--- src/rtl/branch_pkg.sv ---
// Shared definitions for the branch resolve unit: opcode fields, condition codes
// and the flush-handshake state encoding.
package branch_pkg;

  localparam int DIR_BIT  = 3;
  localparam int COND_MSB = 2;

  localparam logic [COND_MSB:0] COND_ALWAYS = 3'd0;
  localparam logic [COND_MSB:0] COND_NEZ    = 3'd1;
  localparam logic [COND_MSB:0] COND_EQZ    = 3'd2;
  localparam logic [COND_MSB:0] COND_OVF    = 3'd3;
  localparam logic [COND_MSB:0] COND_UNF    = 3'd4;
  localparam logic [COND_MSB:0] COND_NEG    = 3'd5;
  localparam logic [COND_MSB:0] COND_ABS    = 3'd6;
  localparam logic [COND_MSB:0] COND_NEVER  = 3'd7;

  typedef enum logic [1:0] {
    ST_IDLE  = 2'd0,
    ST_FLUSH = 2'd1,
    ST_HOLD  = 2'd2
  } state_t;

endpackage

--- src/rtl/branch_cond_eval.sv ---
// Combinational branch decision and target computation; PC-relative targets wrap
// silently modulo 2^DATA_W.
module branch_cond_eval
  import branch_pkg::*;
#(
  parameter int DATA_W = 16
) (
  input  logic [COND_MSB:0] cond,
  input  logic [DATA_W-1:0] sOperand,
  input  logic [1:0]        opStat,
  input  logic              dir,
  input  logic [DATA_W-1:0] pc,
  input  logic [DATA_W-1:0] pOperand,
  output logic              taken,
  output logic [DATA_W-1:0] target
);

  always_comb begin
    // NOTE: default every always_comb output first so no path can infer a latch.
    taken = 1'b0;
    case (cond)
      COND_ALWAYS: taken = 1'b1;
      COND_NEZ:    taken = (sOperand != '0);
      COND_EQZ:    taken = (sOperand == '0);
      COND_OVF:    taken = opStat[1];
      COND_UNF:    taken = opStat[0];
      COND_NEG:    taken = sOperand[DATA_W-1];
      COND_ABS:    taken = 1'b1;
      default:     taken = 1'b0;
    endcase
  end

  always_comb begin
    target = pOperand;
    if (cond != COND_ABS) begin
      target = dir ? (pc + pOperand) : (pc - pOperand);
    end
  end

endmodule

--- src/rtl/branch_resolve_unit.sv ---
// Branch resolve unit: accepts branch ops, registers taken targets, raises a flush
// held until acknowledged, then blocks new ops for a programmable shadow.
module branch_resolve_unit
  import branch_pkg::*;
#(
  parameter int DATA_W      = 16,
  parameter int OP_W        = 7,
  parameter int HOLD_CYCLES = 2,
  parameter int CNT_W       = 8
) (
  input  logic              clock_i,
  input  logic              reset_i,
  input  logic              valid_i,
  output logic              ready_o,
  input  logic [OP_W-1:0]   opCode_i,
  input  logic [DATA_W-1:0] pc_i,
  input  logic [DATA_W-1:0] pOperand_i,
  input  logic [DATA_W-1:0] sOperand_i,
  input  logic [1:0]        opStat_i,
  input  logic              flushAck_i,
  output logic              flushBack_o,
  output logic              shouldBranch_o,
  output logic              branchDirection_o,
  output logic [DATA_W-1:0] branchTarget_o,
  output logic [CNT_W-1:0]  takenCount_o
);

  localparam int HOLD_INIT = (HOLD_CYCLES > 0) ? HOLD_CYCLES - 1 : 0;
  localparam int HOLD_W    = (HOLD_CYCLES > 1) ? $clog2(HOLD_CYCLES) : 1;

  state_t              state_q, state_d;
  logic [HOLD_W-1:0]   hold_q;
  logic                accept;
  logic                taken;
  logic                fire;
  logic [DATA_W-1:0]   target;
  logic                unused_op_bits;

  // Opcode bits above the direction bit are reserved and deliberately ignored.
  assign unused_op_bits = ^opCode_i[OP_W-1:DIR_BIT+1];

  branch_cond_eval #(
    .DATA_W (DATA_W)
  ) u_cond_eval (
    .cond     (opCode_i[COND_MSB:0]),
    .sOperand (sOperand_i),
    .opStat   (opStat_i),
    .dir      (opCode_i[DIR_BIT]),
    .pc       (pc_i),
    .pOperand (pOperand_i),
    .taken    (taken),
    .target   (target)
  );

  assign accept = valid_i & ready_o;
  assign fire   = accept & taken;

  always_ff @(posedge clock_i or negedge reset_i) begin
    // NOTE: sequential state uses non-blocking assignments so every register
    // samples pre-edge values regardless of block ordering.
    if (!reset_i) state_q <= ST_IDLE;
    else          state_q <= state_d;
  end

  always_comb begin
    state_d = state_q;
    case (state_q)
      ST_IDLE:  if (fire) state_d = ST_FLUSH;
      ST_FLUSH: if (flushAck_i) state_d = (HOLD_CYCLES == 0) ? ST_IDLE : ST_HOLD;
      ST_HOLD:  if (hold_q == '0) state_d = ST_IDLE;
      default:  state_d = ST_IDLE;
    endcase
  end

  always_comb begin
    ready_o = (state_q == ST_IDLE);
  end

  always_ff @(posedge clock_i or negedge reset_i) begin
    if (!reset_i) begin
      hold_q <= '0;
    end else if (state_q == ST_FLUSH && flushAck_i) begin
      hold_q <= HOLD_W'(HOLD_INIT);
    end else if (state_q == ST_HOLD && hold_q != '0) begin
      hold_q <= hold_q - 1'b1;
    end
  end

  always_ff @(posedge clock_i or negedge reset_i) begin
    if (!reset_i) begin
      shouldBranch_o    <= 1'b0;
      flushBack_o       <= 1'b0;
      branchDirection_o <= 1'b0;
      branchTarget_o    <= '0;
      takenCount_o      <= '0;
    end else begin
      shouldBranch_o <= fire;
      if (fire) begin
        flushBack_o       <= 1'b1;
        branchDirection_o <= opCode_i[DIR_BIT];
        branchTarget_o    <= target;
        if (takenCount_o != '1) takenCount_o <= takenCount_o + 1'b1;
      end else if (state_q == ST_FLUSH && flushAck_i) begin
        flushBack_o <= 1'b0;
      end
    end
  end

endmodule

--- config.mk ---
export PLATFORM = ihp-sg13g2
export DESIGN_NAME = branch_resolve_unit
export DESIGN_NICKNAME = d
export VERILOG_FILES = /design/src/rtl/branch_pkg.sv /design/src/rtl/branch_cond_eval.sv /design/src/rtl/branch_resolve_unit.sv
export SDC_FILE = /design/constraint.sdc
export NUM_CORES = 1
export LEC_CHECK = 0
export ABC_CLOCK_PERIOD_IN_PS = 2600
export BUFFER_PORTS_ARGS = -buffer_cell sg13g2_buf_2
export CORE_AREA = 20 20 128 131
export CTS_BUF_LIST = sg13g2_buf_8
export DETAILED_ROUTE_END_ITERATION = 7
export DIE_AREA = 0 0 148 151
export GPL_TIMING_DRIVEN = 0
export PLACE_DENSITY = 0.73
export SYNTH_ARGS = -nofsm -noshare
export SYNTH_HDL_FRONTEND = slang
export SYNTH_HIERARCHICAL = 1
export SYNTH_SLANG_ARGS = --single-unit
--- constraint.sdc ---
create_clock -name clock_i -period 2.6 [get_ports clock_i]
set_clock_uncertainty 0.15 [all_clocks]
set_input_delay 0.13 -clock clock_i [delete_from_list [all_inputs] [get_ports clock_i]]
set_output_delay 0.13 -clock clock_i [all_outputs]
set_load 0.01 [all_outputs]
==> run_results.csv, run 1 <==
group,metric,value,unit
clock_tree,clk_latency,0.17,ns
worst_hold_path,hold_path.class,"primary input to register",
synthesis,yosys_warnings,4,
pwr,vdd_drop_max,3600,uV
timing,worst_slew_pin_slew,0.329,ns
drt,drt_iter0_markers,145,
synthesis,syn_inst,410,
setup_path,cp-end-kind,"register",
drt,drt-pass1-iter-count,4,
timing,finalSetupViolations,0,
synthesis,yosys_register_bits,30,
global_routing,overflow,0,
placed_design,portBuffers,79,
clock_tree,clockBufferDepth,2,
floorplanning,initial_utilization,49.7,%
floorplanning,die_h,151,um
worst_hold_path,worstHoldEndpoint,"state_q[0]",
flow_run,drv_cap,0,
synthesis,syn_avg_cell_area,13.8,sq um
timing,finalHoldViolCount,0,
floorplanning,tapCellCount,0,
timing,finalCriticalPeriod,2.47,ns
drt,drc_errors,0,
cells_and_area,post-route-util,60.9,%
setup_path,r2r-start,"state_q[1]",
worst_hold_path,worstHoldPathCells,3,
drt,postRouteAntennaNets,0,
timing,drv_slew,0,
floorplanning,core,11400,sq um
synthesis,synth.most_common_cell,"nand2_1",
timing,max_freq,405,MHz
drt,wl_per_cell,23.7,um
synthesis,synth_top_area_share,26.0,%
pwr,p_leak,320,nW
drt,via_per_inst,5.96,
placed_design,dp_hpwl,10.6,mm
floorplanning,dieWidth,148,um
clock_tree,htree_levels,3,
clock_tree,root_buffer,"buf_8",
setup_path,cp_cell_sequence,"buf_16, buf_2, nor3_2, buf_8, buf_4, and4_2, buf_1, o21ai_1, a22oi_1, o21ai_1, nor3_2, nand3_1, buf_1, a22oi_1, nor2_1, a22oi_1, buf_2, xnor2_1, nand2_1, xnor2_1, mux2_1",
cells_and_area,nets,599,
synthesis,syn_nets,471,
drt,route.final.wire_length,12.8,mm
drt,vias,3206,
synthesis,synthTopCellsByArea,"dfrbpq_1 26%, xnor2_1 8.5%, mux2_1 6.4%",
global_routing,grt_first_pass_wirelength,19.7,mm
setup_path,startpoint_type,"primary input",
global_routing,grt_pass1_vias,3143,
clock_tree,cts.sinks,30,
setup_path,worstPathArrival,2.37,ns
cells_and_area,drive_gt1_share,24.5,%
setup_path,reg2reg_to,"branchTarget_o[14]",
timing,drv_fanout,0,
setup_path,reg2reg_slack,1.23,ns
setup_path,slowest_stage,"and4_2",
timing,relSlewSlack,86.9,%
pwr,p_int,0.00155,W
pwr,pwr-share-clk,18.0,%
clock_tree,numCtsBuffers,9,
synthesis,synth.top_cells.by_count,"43 x nand2_1, 35 x nor2_1, 33 x xnor2_1",
setup_path,critPathMaxStageDelay,0.19,ns
setup_path,cp_num_buf_inv,7,
pwr,power_switching,0.000566,W
synthesis,syn-cell-area,5650,sq um
timing,holdWs,0.0203,ns
synthesis,synth_top_cell_by_area,"dfrbpq_1",
pwr,p_sw_share,26.7,%
placed_design,gp_congestion,0.584,
floorplanning,num_rows,28,
cells_and_area,diodes,0,
clock_tree,path_clk_slew,0.02,ns
setup_path,crit_path_frequent_cell,"a22oi_1",
synthesis,synth_flop_cell,"dfrbpq_1",
setup_path,critical_path.max_fanout,8,
global_routing,grt_max_degree,9,
setup_path,path_class,"primary input to register",
setup_path,rr_worst_depth,6,
floorplanning,ios,89,
pwr,pwr-share-seq,47.4,%
setup_path,required,2.50,ns
worst_hold_path,worstHoldStart,"flushAck_i",
clock_tree,cts_tree,"done",
pwr,p_per_area,306,nW/um^2
global_routing,antenna_found_initial,0,
cells_and_area,fill_cells,643,
global_routing,gr-usage-all-layers,7.67,%
floorplanning,die-area,22300,sq um
setup_path,cp_top_family,"simple AND/OR/NAND/NOR gates",
synthesis,synth_cell_types,37,
cells_and_area,area_delta_synth_final,22.7,%
synthesis,yosysSeqAreaShare,26.0,%
status,run_status,"completed",
pwr,combPwrFrac,34.6,%
timing,min_period_over_period,95.0,%
## per-layer routing
layer   wire length [um]  vias up  GRT usage [%]
Metal5                 0        -              0
Metal4               279        0              0
Metal3              5660       67           11.7
Metal2              6810     1427           20.1
Metal1                 -     1712              -
## worst max-delay path by stage
| stage | slack, ns | depth (start not counted) | start | endpoint |
|---|---|---|---|---|
| floorplan | 0.36 | 16 | pOperand_i[0] | branchTarget_o[14] |
| global placement | -0.02 | 16 | pOperand_i[2] | branchTarget_o[14] |
| detailed placement | -0.46 | 19 | opCode_i[3] | branchTarget_o[14] |
| CTS | 0.005 | 20 | pOperand_i[1] | branchTarget_o[14] |
| global route | -0.006 | 21 | opCode_i[3] | branchTarget_o[14] |
| finish | 0.13 | 21 | pOperand_i[1] | branchTarget_o[14] |
## worst reg2reg max path, stage by stage (launching register included)
cell and delay (ns):
dfrbpq_1 0.22, or2_1 0.13, or2_1 0.10, buf_4 0.11, buf_4 0.10, buf_1 0.22, mux2_1 0.22
## stage by stage
step / setup slack (ns) / TNS, ns / cell area, sq um / std cells / total power, W
final: 0.130 / 0 / 6930 / 538 / 0.00212
after global routing: -0.00642 / -0.0116 / 6930 / 538 / 0.00223
after CTS: 0.00508 / 0 / 6820 / 529 / 0.00212
after detailed placement: -0.459 / -1.59 / 6540 / 513 / 0.00173
after global placement: -0.0177 / -0.0177 / 6370 / 489 / 0.00171
after floorplan: 0.361 / 0 / 5650 / 410 / 0.00143
## cell type report
cell class                 instances  area, sq um  share of cell area, %
inverter                          23          132                   1.91
multi-input combinational        336         3640                   52.5
sequential                        30         1470                   21.2
clock buffer                       9          212                   3.06
timing repair buffer             117         1030                   14.8
buffer                            21          441                   6.36
clock inverter                     2         10.9                  0.157
## cells by family after synthesis
group           Yosys count  share of synthesized area [%]
buf+inv                  44                           10.1
mux                      20                           6.42
simple gates            183                           29.8
xor+xnor                 47                           12.1
flops                    30                           26.0
compound gates           86                           15.6
## power by group through the flow
stage | sequential, W | combinational (W) | clock [W]
finish | 0.00101 | 0.000733 | 0.000381
global route | 0.00102 | 0.000795 | 0.000406
global placement | 0.00101 | 0.000696 | 0
floorplan | 0.00103 | 0.000405 | 0
CTS | 0.00101 | 0.000726 | 0.000386
detailed placement | 0.00101 | 0.000721 | 0
## flip-flops by register name, indices dropped and copies added (netlist names)
register           count
state_q                2
hold_q                 1
takenCount_o           8
branchDirection_o      1
flushBack_o            1
shouldBranch_o         1
branchTarget_o        16
## cell usage in the layout, fill, tap and decap left out, types with 3 or more instances in the layout
master	count
nand3b_1	3
a21oi_1	28
buf_4	5
or2_1	6
nor3_2	4
a221oi_1	11
o21ai_1	30
nand2_1	43
or3_1	4
and2_1	10
nand3_1	10
nor2b_1	10
and3_1	8
buf_2	87
buf_8	21
nand2b_1	11
dfrbpq_1	30
nand4_1	13
a21o_1	6
nor4_1	6
mux2_1	20
inv_1	23
buf_1	32
xnor2_1	33
nor2_1	34
a22oi_1	10
xor2_1	14
nor3_1	9
## what timing repair did
item / in CTS / in global routing
hold buffers: 0 / 0
setup endpoints to repair: 3 / 6
setup buffers: 5 / 9
pin swaps: 4 / 8
gates resized for setup: 3 / 13
(Power assumes the default switching activity.)
==> run 2: changes to the inputs <==
- BUFFER_PORTS_ARGS: -buffer_cell sg13g2_buf_2 -> unset
- CORE_AREA: 20 20 128 131 -> 20 20 124 127
- CTS_CLUSTER_SIZE: unset -> 4
- DIE_AREA: 0 0 148 151 -> 0 0 144 147
- DONT_BUFFER_PORTS: unset -> 1
- PLACE_DENSITY: 0.73 -> 0.64
- SYNTH_HIERARCHICAL: 1 -> unset
==> run_results.csv, run 2 <==
group,metric,value,unit
global_routing,use_metal3,10.6,%
global_routing,overflow,0,
cells_and_area,largest_reg_flops,16,
cells_and_area,diodes,0,
global_routing,grt_pass1_vias,2768,
timing,finalCriticalPeriod,2.54,ns
clock_tree,cts_tree,"done",
setup_path,slowest_stage,"or4_1",
setup_path,cp_top_family,"simple AND/OR/NAND/NOR gates",
drt,drt-metal2-wl,6.46,mm
worst_hold_path,worstHoldPathCells,2,
synthesis,synth_top_area_share,28.2,%
global_routing,use_metal2,19.5,%
synthesis,synth_cell_types,33,
synthesis,synth_flop_cell,"dfrbpq_1",
synthesis,yosysSeqAreaShare,28.2,%
timing,worst_slew_pin_slew,0.264,ns
timing,max_freq,394,MHz
floorplanning,core,10600,sq um
cells_and_area,drive_gt1_share,8.28,%
cells_and_area,fin_cells,459,
setup_path,cp_cell_sequence,"buf_8, buf_8, or4_1, or3_1, a22oi_1, and4_1, and4_1, a221oi_1, buf_4, a22oi_1, a21oi_2, nor3_2, a221oi_1, buf_4, nand3b_1, a221oi_1, buf_1, and3_1, or4_1",
setup_path,crit_path_frequent_cell,"a221oi_1",
setup_path,cp.depth,19,
clock_tree,htree_levels,3,
global_routing,grt_max_degree,31,
global_routing,antenna_found_initial,0,
synthesis,synth_compound_area_share,15.9,%
setup_path,rr_worst_depth,10,
drt,route.metal4.wl,256,um
synthesis,synth.most_common_cell,"nand2_1",
floorplanning,tapCellCount,0,
timing,rsz0062_at_grt,"true",
cells_and_area,design_area,5960,sq um
cells_and_area,final_cell_mix,"54 x nand2_1, 48 x buf_1, 46 x o21ai_1",
placed_design,placed_cells,419,
timing,relSlewSlack,89.5,%
setup_path,startpoint_type,"primary input",
synthesis,synthTopCellsByArea,"dfrbpq_1 28%, xnor2_1 9.5%, o21ai_1 8.0%",
floorplanning,num_rows,27,
global_routing,use_metal4,0,%
synthesis,muxShareOfSynthArea,1.39,%
drt,drt-pass1-iter-count,4,
synthesis,syn-cell-area,5220,sq um
setup_path,critPathMaxStageDelay,0.25,ns
pwr,power.total,0.00186,W
drt,route.metal3.wl,4.73,mm
setup_path,cp-end-kind,"register",
setup_path,path_class,"primary input to register",
pwr,p_leak,319,nW
setup_path,cp_num_buf_inv,5,
drt,drc_errors,0,
drt,vias,2835,
synthesis,synthXorXnorAreaFrac,13.4,%
drt,drt_iter0_markers,141,
drt,postRouteAntennaNets,0,
global_routing,top_usage_layer,"Metal2",
synthesis,synth.top_cells.by_count,"56 x nand2_1, 46 x o21ai_1, 34 x xnor2_1",
timing,finalSetupViolations,0,
placed_design,portBuffers,0,
clock_tree,cts.sinks,30,
flow_run,drv_cap,0,
global_routing,gr-usage-all-layers,7.22,%
timing,finalHoldViolCount,0,
synthesis,synth_comb_area_leader,"simple AND/OR/NAND/NOR gates",
clock_tree,numCtsBuffers,9,
drt,wl_per_cell,24.9,um
clock_tree,path_clk_slew,0.03,ns
floorplanning,ios,89,
synthesis,yosys_warnings,1,
synthesis,yosys_register_bits,30,
worst_hold_path,hold_path.class,"primary input to register",
placed_design,place_area,5330,sq um
pwr,p_per_area,312,nW/um^2
pwr,vdd_drop_max,5540,uV
synthesis,synthSimpleGateAreaFrac,31.9,%
synthesis,syn_nets,465,
clock_tree,clockBufferDepth,2,
timing,drv_fanout,0,
clock_tree,root_buffer,"buf_8",
placed_design,dp_hpwl,8.92,mm
synthesis,syn_inst,404,
timing,drv_slew,0,
timing,holdWs,0.00608,ns
timing,min_period_over_period,97.7,%
floorplanning,die_h,147,um
setup_path,required,2.50,ns
setup_path,worstPathArrival,2.44,ns
clock_tree,clk_latency,0.17,ns
global_routing,grt_first_pass_wirelength,17.8,mm
cells_and_area,reg_top3,"branchTarget_o: 16 flops, takenCount_o: 8 flops, state_q: 2 flops",
floorplanning,dieWidth,144,um
cells_and_area,final_common_cell,"nand2_1",
floorplanning,die-area,21200,sq um
synthesis,synth_top_cell_by_area,"dfrbpq_1",
cells_and_area,nets,520,
floorplanning,initial_utilization,49.3,%
synthesis,syn_avg_cell_area,12.9,sq um
setup_path,critical_path.max_fanout,8,
cells_and_area,regMostFlops,"branchTarget_o",
drt,via_per_inst,6.18,
drt,route.final.wire_length,11.5,mm
timing,tns,0,ns
status,run_status,"completed",
placed_design,gp_congestion,0.524,
cells_and_area,area_delta_synth_final,14.3,%
## run 2: cell types whose count changed after synthesis, sizes merged, moves of 5 or more
cell    previous run  this run
a21oi             29        19
a221oi            11         6
and2              11         6
buf               21        28
inv               23        29
mux2              20         4
nand2             43        56
nand2b            13         3
nand4             13         8
nor2              35        25
nor4               8        14
o21ai             30        46
## run 2: repair_timing
action	4_1_cts	5_1_grt
setup buffers	5	14
hold buffers	5	0
hold endpoints to repair	34	0
gates resized for setup	2	20
endpoints found under the setup margin	1	4
pin swaps	6	17
## run 2: power breakdown
part / internal, W / switching [W]
combinational: 0.000219 / 0.000232
sequential: 0.000885 / 0.000142
clock: 0.000255 / 0.000129
total: 0.00136 / 0.000503
## run 2: worst reg2reg max path, stage delays in order, from the launching register on
cell and delay, ns:
dfrbpq_1 0.21, nor2_1 0.17, nand2_1 0.09, nor2_1 0.06
o21ai_1 0.05, buf_1 0.13, buf_1 0.11, buf_1 0.15
buf_1 0.12, buf_1 0.15, o21ai_1 0.12
## run 2: path summary, 6_finish.rpt
check | startpoint | to | slack [ns]
worst min register to register | hold_q | state_q[1] | 0.16
max in group asynchronous | reset_i | branchTarget_o[1] | 1.31
min in group asynchronous | reset_i | takenCount_o[5] | 0.44
worst max-delay path | pOperand_i[0] | branchTarget_o[15] | 0.06
worst min-delay path | pOperand_i[12] | branchTarget_o[12] | 0.006
worst max register to register | state_q[0] | branchTarget_o[8] | 0.96
## run 2: final cells by class
cell class                      count  area (sq um)
Sequential cell                    30          1470
Buffer                             28           334
Clock buffer                        9           212
Clock inverter                      2          10.9
Timing Repair Buffer               44           468
Fill cell                         614          4620
Multi-Input combinational cell    317          3310
Inverter                           29           160
## run 2: stage by stage
step / worst slack (ns) / utilization (%)
6_report: 0.0603 / 56.3
4_1_cts: 0.000877 / 53.6
2_1_floorplan: 0.0933 / -
5_1_grt: -0.0673 / 56.3
3_3_place_gp: -0.144 / 49.3
3_5_place_dp: -0.337 / 50.3
## run 2: cell families (layout without fill, tap and decap cells)
kind of cell	after synthesis	in the layout
simple gates	181	181
flops	30	30
compound gates	84	84
xor+xnor	48	48
mux	4	4
buf+inv	57	112
## run 2: layer usage
layer / share of wire, % / vias to the layer above
Metal1: - / 1518
Metal2: 56 / 1281
Metal3: 41 / 36
Metal4: 2.2 / 0
Metal5: 0 / -
==> run 3: changes to the inputs <==
- CORE_AREA: 20 20 124 127 -> 20 20 128 131
- DIE_AREA: 0 0 144 147 -> 0 0 148 151
- SYNTH_HIERARCHICAL: unset -> 1
==> run_results.csv, run 3 (same netlist as run 1, synthesis figures left out) <==
group,metric,value,unit
status,run_status,"completed",
placed_design,dp_hpwl,10.5,mm
worst_hold_path,worstHoldPathCells,2,
floorplanning,initial_utilization,49.7,%
timing,holdWs,0.00772,ns
timing,finalSetupViolations,0,
setup_path,crit_path_frequent_cell,"buf_1",
pwr,power_switching,0.000529,W
setup_path,critPathMaxStageDelay,0.18,ns
timing,min_period_over_period,95.6,%
floorplanning,die-area,22300,sq um
timing,setup_ws,0.115,ns
setup_path,cp_top_family,"simple AND/OR/NAND/NOR gates",
clock_tree,path_clk_slew,0.02,ns
timing,finalCriticalPeriod,2.49,ns
clock_tree,clk_latency,0.17,ns
pwr,combPwrFrac,26.1,%
clock_tree,root_buffer,"buf_8",
floorplanning,core,11400,sq um
cells_and_area,drive_gt1_share,11.9,%
worst_hold_path,worstHoldEndpoint,"branchTarget_o[14]",
cells_and_area,final_cell_mix,"45 x buf_1, 43 x nand2_1, 33 x xnor2_1",
clock_tree,clockBufferDepth,2,
placed_design,pre_cts_slack,-0.319,ns
setup_path,reg2reg_slack,1.24,ns
drt,via_per_inst,6.47,
pwr,p_per_area,308,nW/um^2
timing,max_freq,402,MHz
clock_tree,htree_levels,3,
timing,drv_slew,0,
cells_and_area,post-route-util,56.5,%
cells_and_area,final_common_cell,"buf_1",
clock_tree,cts_tree,"done",
floorplanning,dieWidth,148,um
setup_path,r2r-start,"state_q[1]",
floorplanning,num_rows,28,
global_routing,antenna_found_initial,0,
pwr,p_leak,344,nW
setup_path,critical_path.max_fanout,8,
drt,drt-pass1-iter-count,4,
cells_and_area,reg_top3,"branchTarget_o: 16 flops, takenCount_o: 8 flops, state_q: 2 flops",
global_routing,overflow,0,
timing,worst_slew_pin_slew,0.293,ns
clock_tree,numCtsBuffers,9,
pwr,power.total,0.00198,W
clock_tree,cts.sinks,30,
cells_and_area,nets,539,
cells_and_area,area_delta_synth_final,13.8,%
setup_path,cp-end-kind,"register",
drt,route.final.wire_length,13.2,mm
cells_and_area,largest_reg_flops,16,
worst_hold_path,hold_path.class,"primary input to register",
floorplanning,ios,89,
worst_hold_path,worstHoldStart,"pOperand_i[14]",
pwr,pwr-share-seq,54.5,%
setup_path,required,2.50,ns
setup_path,path_class,"primary input to register",
setup_path,slowest_stage,"nor3_2",
drt,postRouteAntennaNets,0,
cells_and_area,regMostFlops,"branchTarget_o",
global_routing,grt_first_pass_wirelength,19.4,mm
timing,drv_fanout,0,
timing,relSlewSlack,88.3,%
setup_path,cp_cell_sequence,"buf_8, buf_1, nor3_2, buf_1, nand4_1, and4_1, a221oi_1, nor2_2, nor3_2, nand3_1, buf_1, buf_1, buf_1, buf_1, nand2_1, a21oi_1, a21oi_2, xor2_1, nand2_1, o21ai_1, mux2_1",
cells_and_area,fill_cells,667,
setup_path,startpoint_type,"primary input",
global_routing,grt_max_degree,31,
setup_path,rr_worst_depth,6,
cells_and_area,diodes,0,
global_routing,grt_pass1_vias,2855,
setup_path,worstPathArrival,2.39,ns
floorplanning,die_h,151,um
setup_path,cp_num_buf_inv,7,
pwr,p_int,0.00145,W
pwr,vdd_drop_max,3830,uV
pwr,p_sw_share,26.7,%
global_routing,gr-usage-all-layers,7.79,%
pwr,pwr-share-clk,19.4,%
setup_path,reg2reg_to,"branchTarget_o[11]",
floorplanning,tapCellCount,0,
drt,vias,3091,
placed_design,gp_congestion,0.530,
drt,drc_errors,0,
flow_run,drv_cap,0,
timing,finalHoldViolCount,0,
drt,drt_iter0_markers,227,
drt,wl_per_cell,27.6,um
placed_design,portBuffers,0,
[run 3: changes by cell type in the layout (fill, tap and decap cells not counted), sizes merged, moves of 5 or more]
cell,previous run,this run
inv,31,25
a21oi,19,29
a221oi,6,11
o21ai,46,30
nand4,8,13
buf,76,83
mux2,4,20
nor2,25,35
and2,6,11
nand2b,3,13
nor4,14,8
nand2,56,43
[run 3: layer usage]
layer	vias to the layer above	part of all wire (%)	track usage, %	wire [um]
Metal5	-	0	0	0
Metal4	0	2.8	0.0429	372
Metal3	84	43	11.4	5640
Metal2	1417	54	21.0	7190
Metal1	1590	-	-	-
[run 3: how the worst max path moves through the flow]
stage	from	depth (start not counted)	endpoint	slack, ns
global placement	pOperand_i[0]	16	branchTarget_o[14]	0.04
floorplan	pOperand_i[0]	16	branchTarget_o[14]	0.36
CTS	pOperand_i[1]	18	branchTarget_o[14]	0.001
global route	pOperand_i[1]	20	branchTarget_o[15]	-0.05
detailed placement	pOperand_i[0]	18	branchTarget_o[14]	-0.32
finish	pOperand_i[4]	21	branchTarget_o[12]	0.11
[run 3: stage by stage]
stage / cell area, sq um / setup TNS (ns) / std cells
6_report: 6430 / 0 / 478
5_1_grt: 6430 / -0.159 / 478
4_1_cts: 6140 / 0 / 450
3_5_place_dp: 5800 / -1.14 / 430
3_3_place_gp: 5650 / 0 / 410
2_1_floorplan: 5650 / 0 / 410
[run 3: cell type report]
class	count	area [sq um]	area share [%]
Buffer	21	441	6.85
Clock buffer	9	212	3.30
Multi-Input combinational cell	336	3650	56.8
Inverter	23	132	2.06
Timing Repair Buffer	57	513	7.98
Clock inverter	2	10.9	0.169
Sequential cell	30	1470	22.8
[run 3: what timing repair did]
item | 4_1_cts | 5_1_grt
setup buffers | 5 | 23
pin swaps | 4 | 21
gates cloned | 0 | 0
gates resized for setup | 3 | 20
hold endpoints to repair | 33 | 0
hold buffers | 4 | 0
setup endpoints to repair | 3 | 6
[run 3: power by group through the flow]
| stage | registers, W | clock network, W | logic, W |
|---|---|---|---|
| after floorplan | 0.00103 | 0 | 0.000405 |
| after global placement | 0.00109 | 0 | 0.000455 |
| after detailed placement | 0.00109 | 0 | 0.000479 |
| after CTS | 0.00109 | 0.000394 | 0.000491 |
| after global routing | 0.00110 | 0.000410 | 0.000571 |
| final | 0.00108 | 0.000385 | 0.000516 |
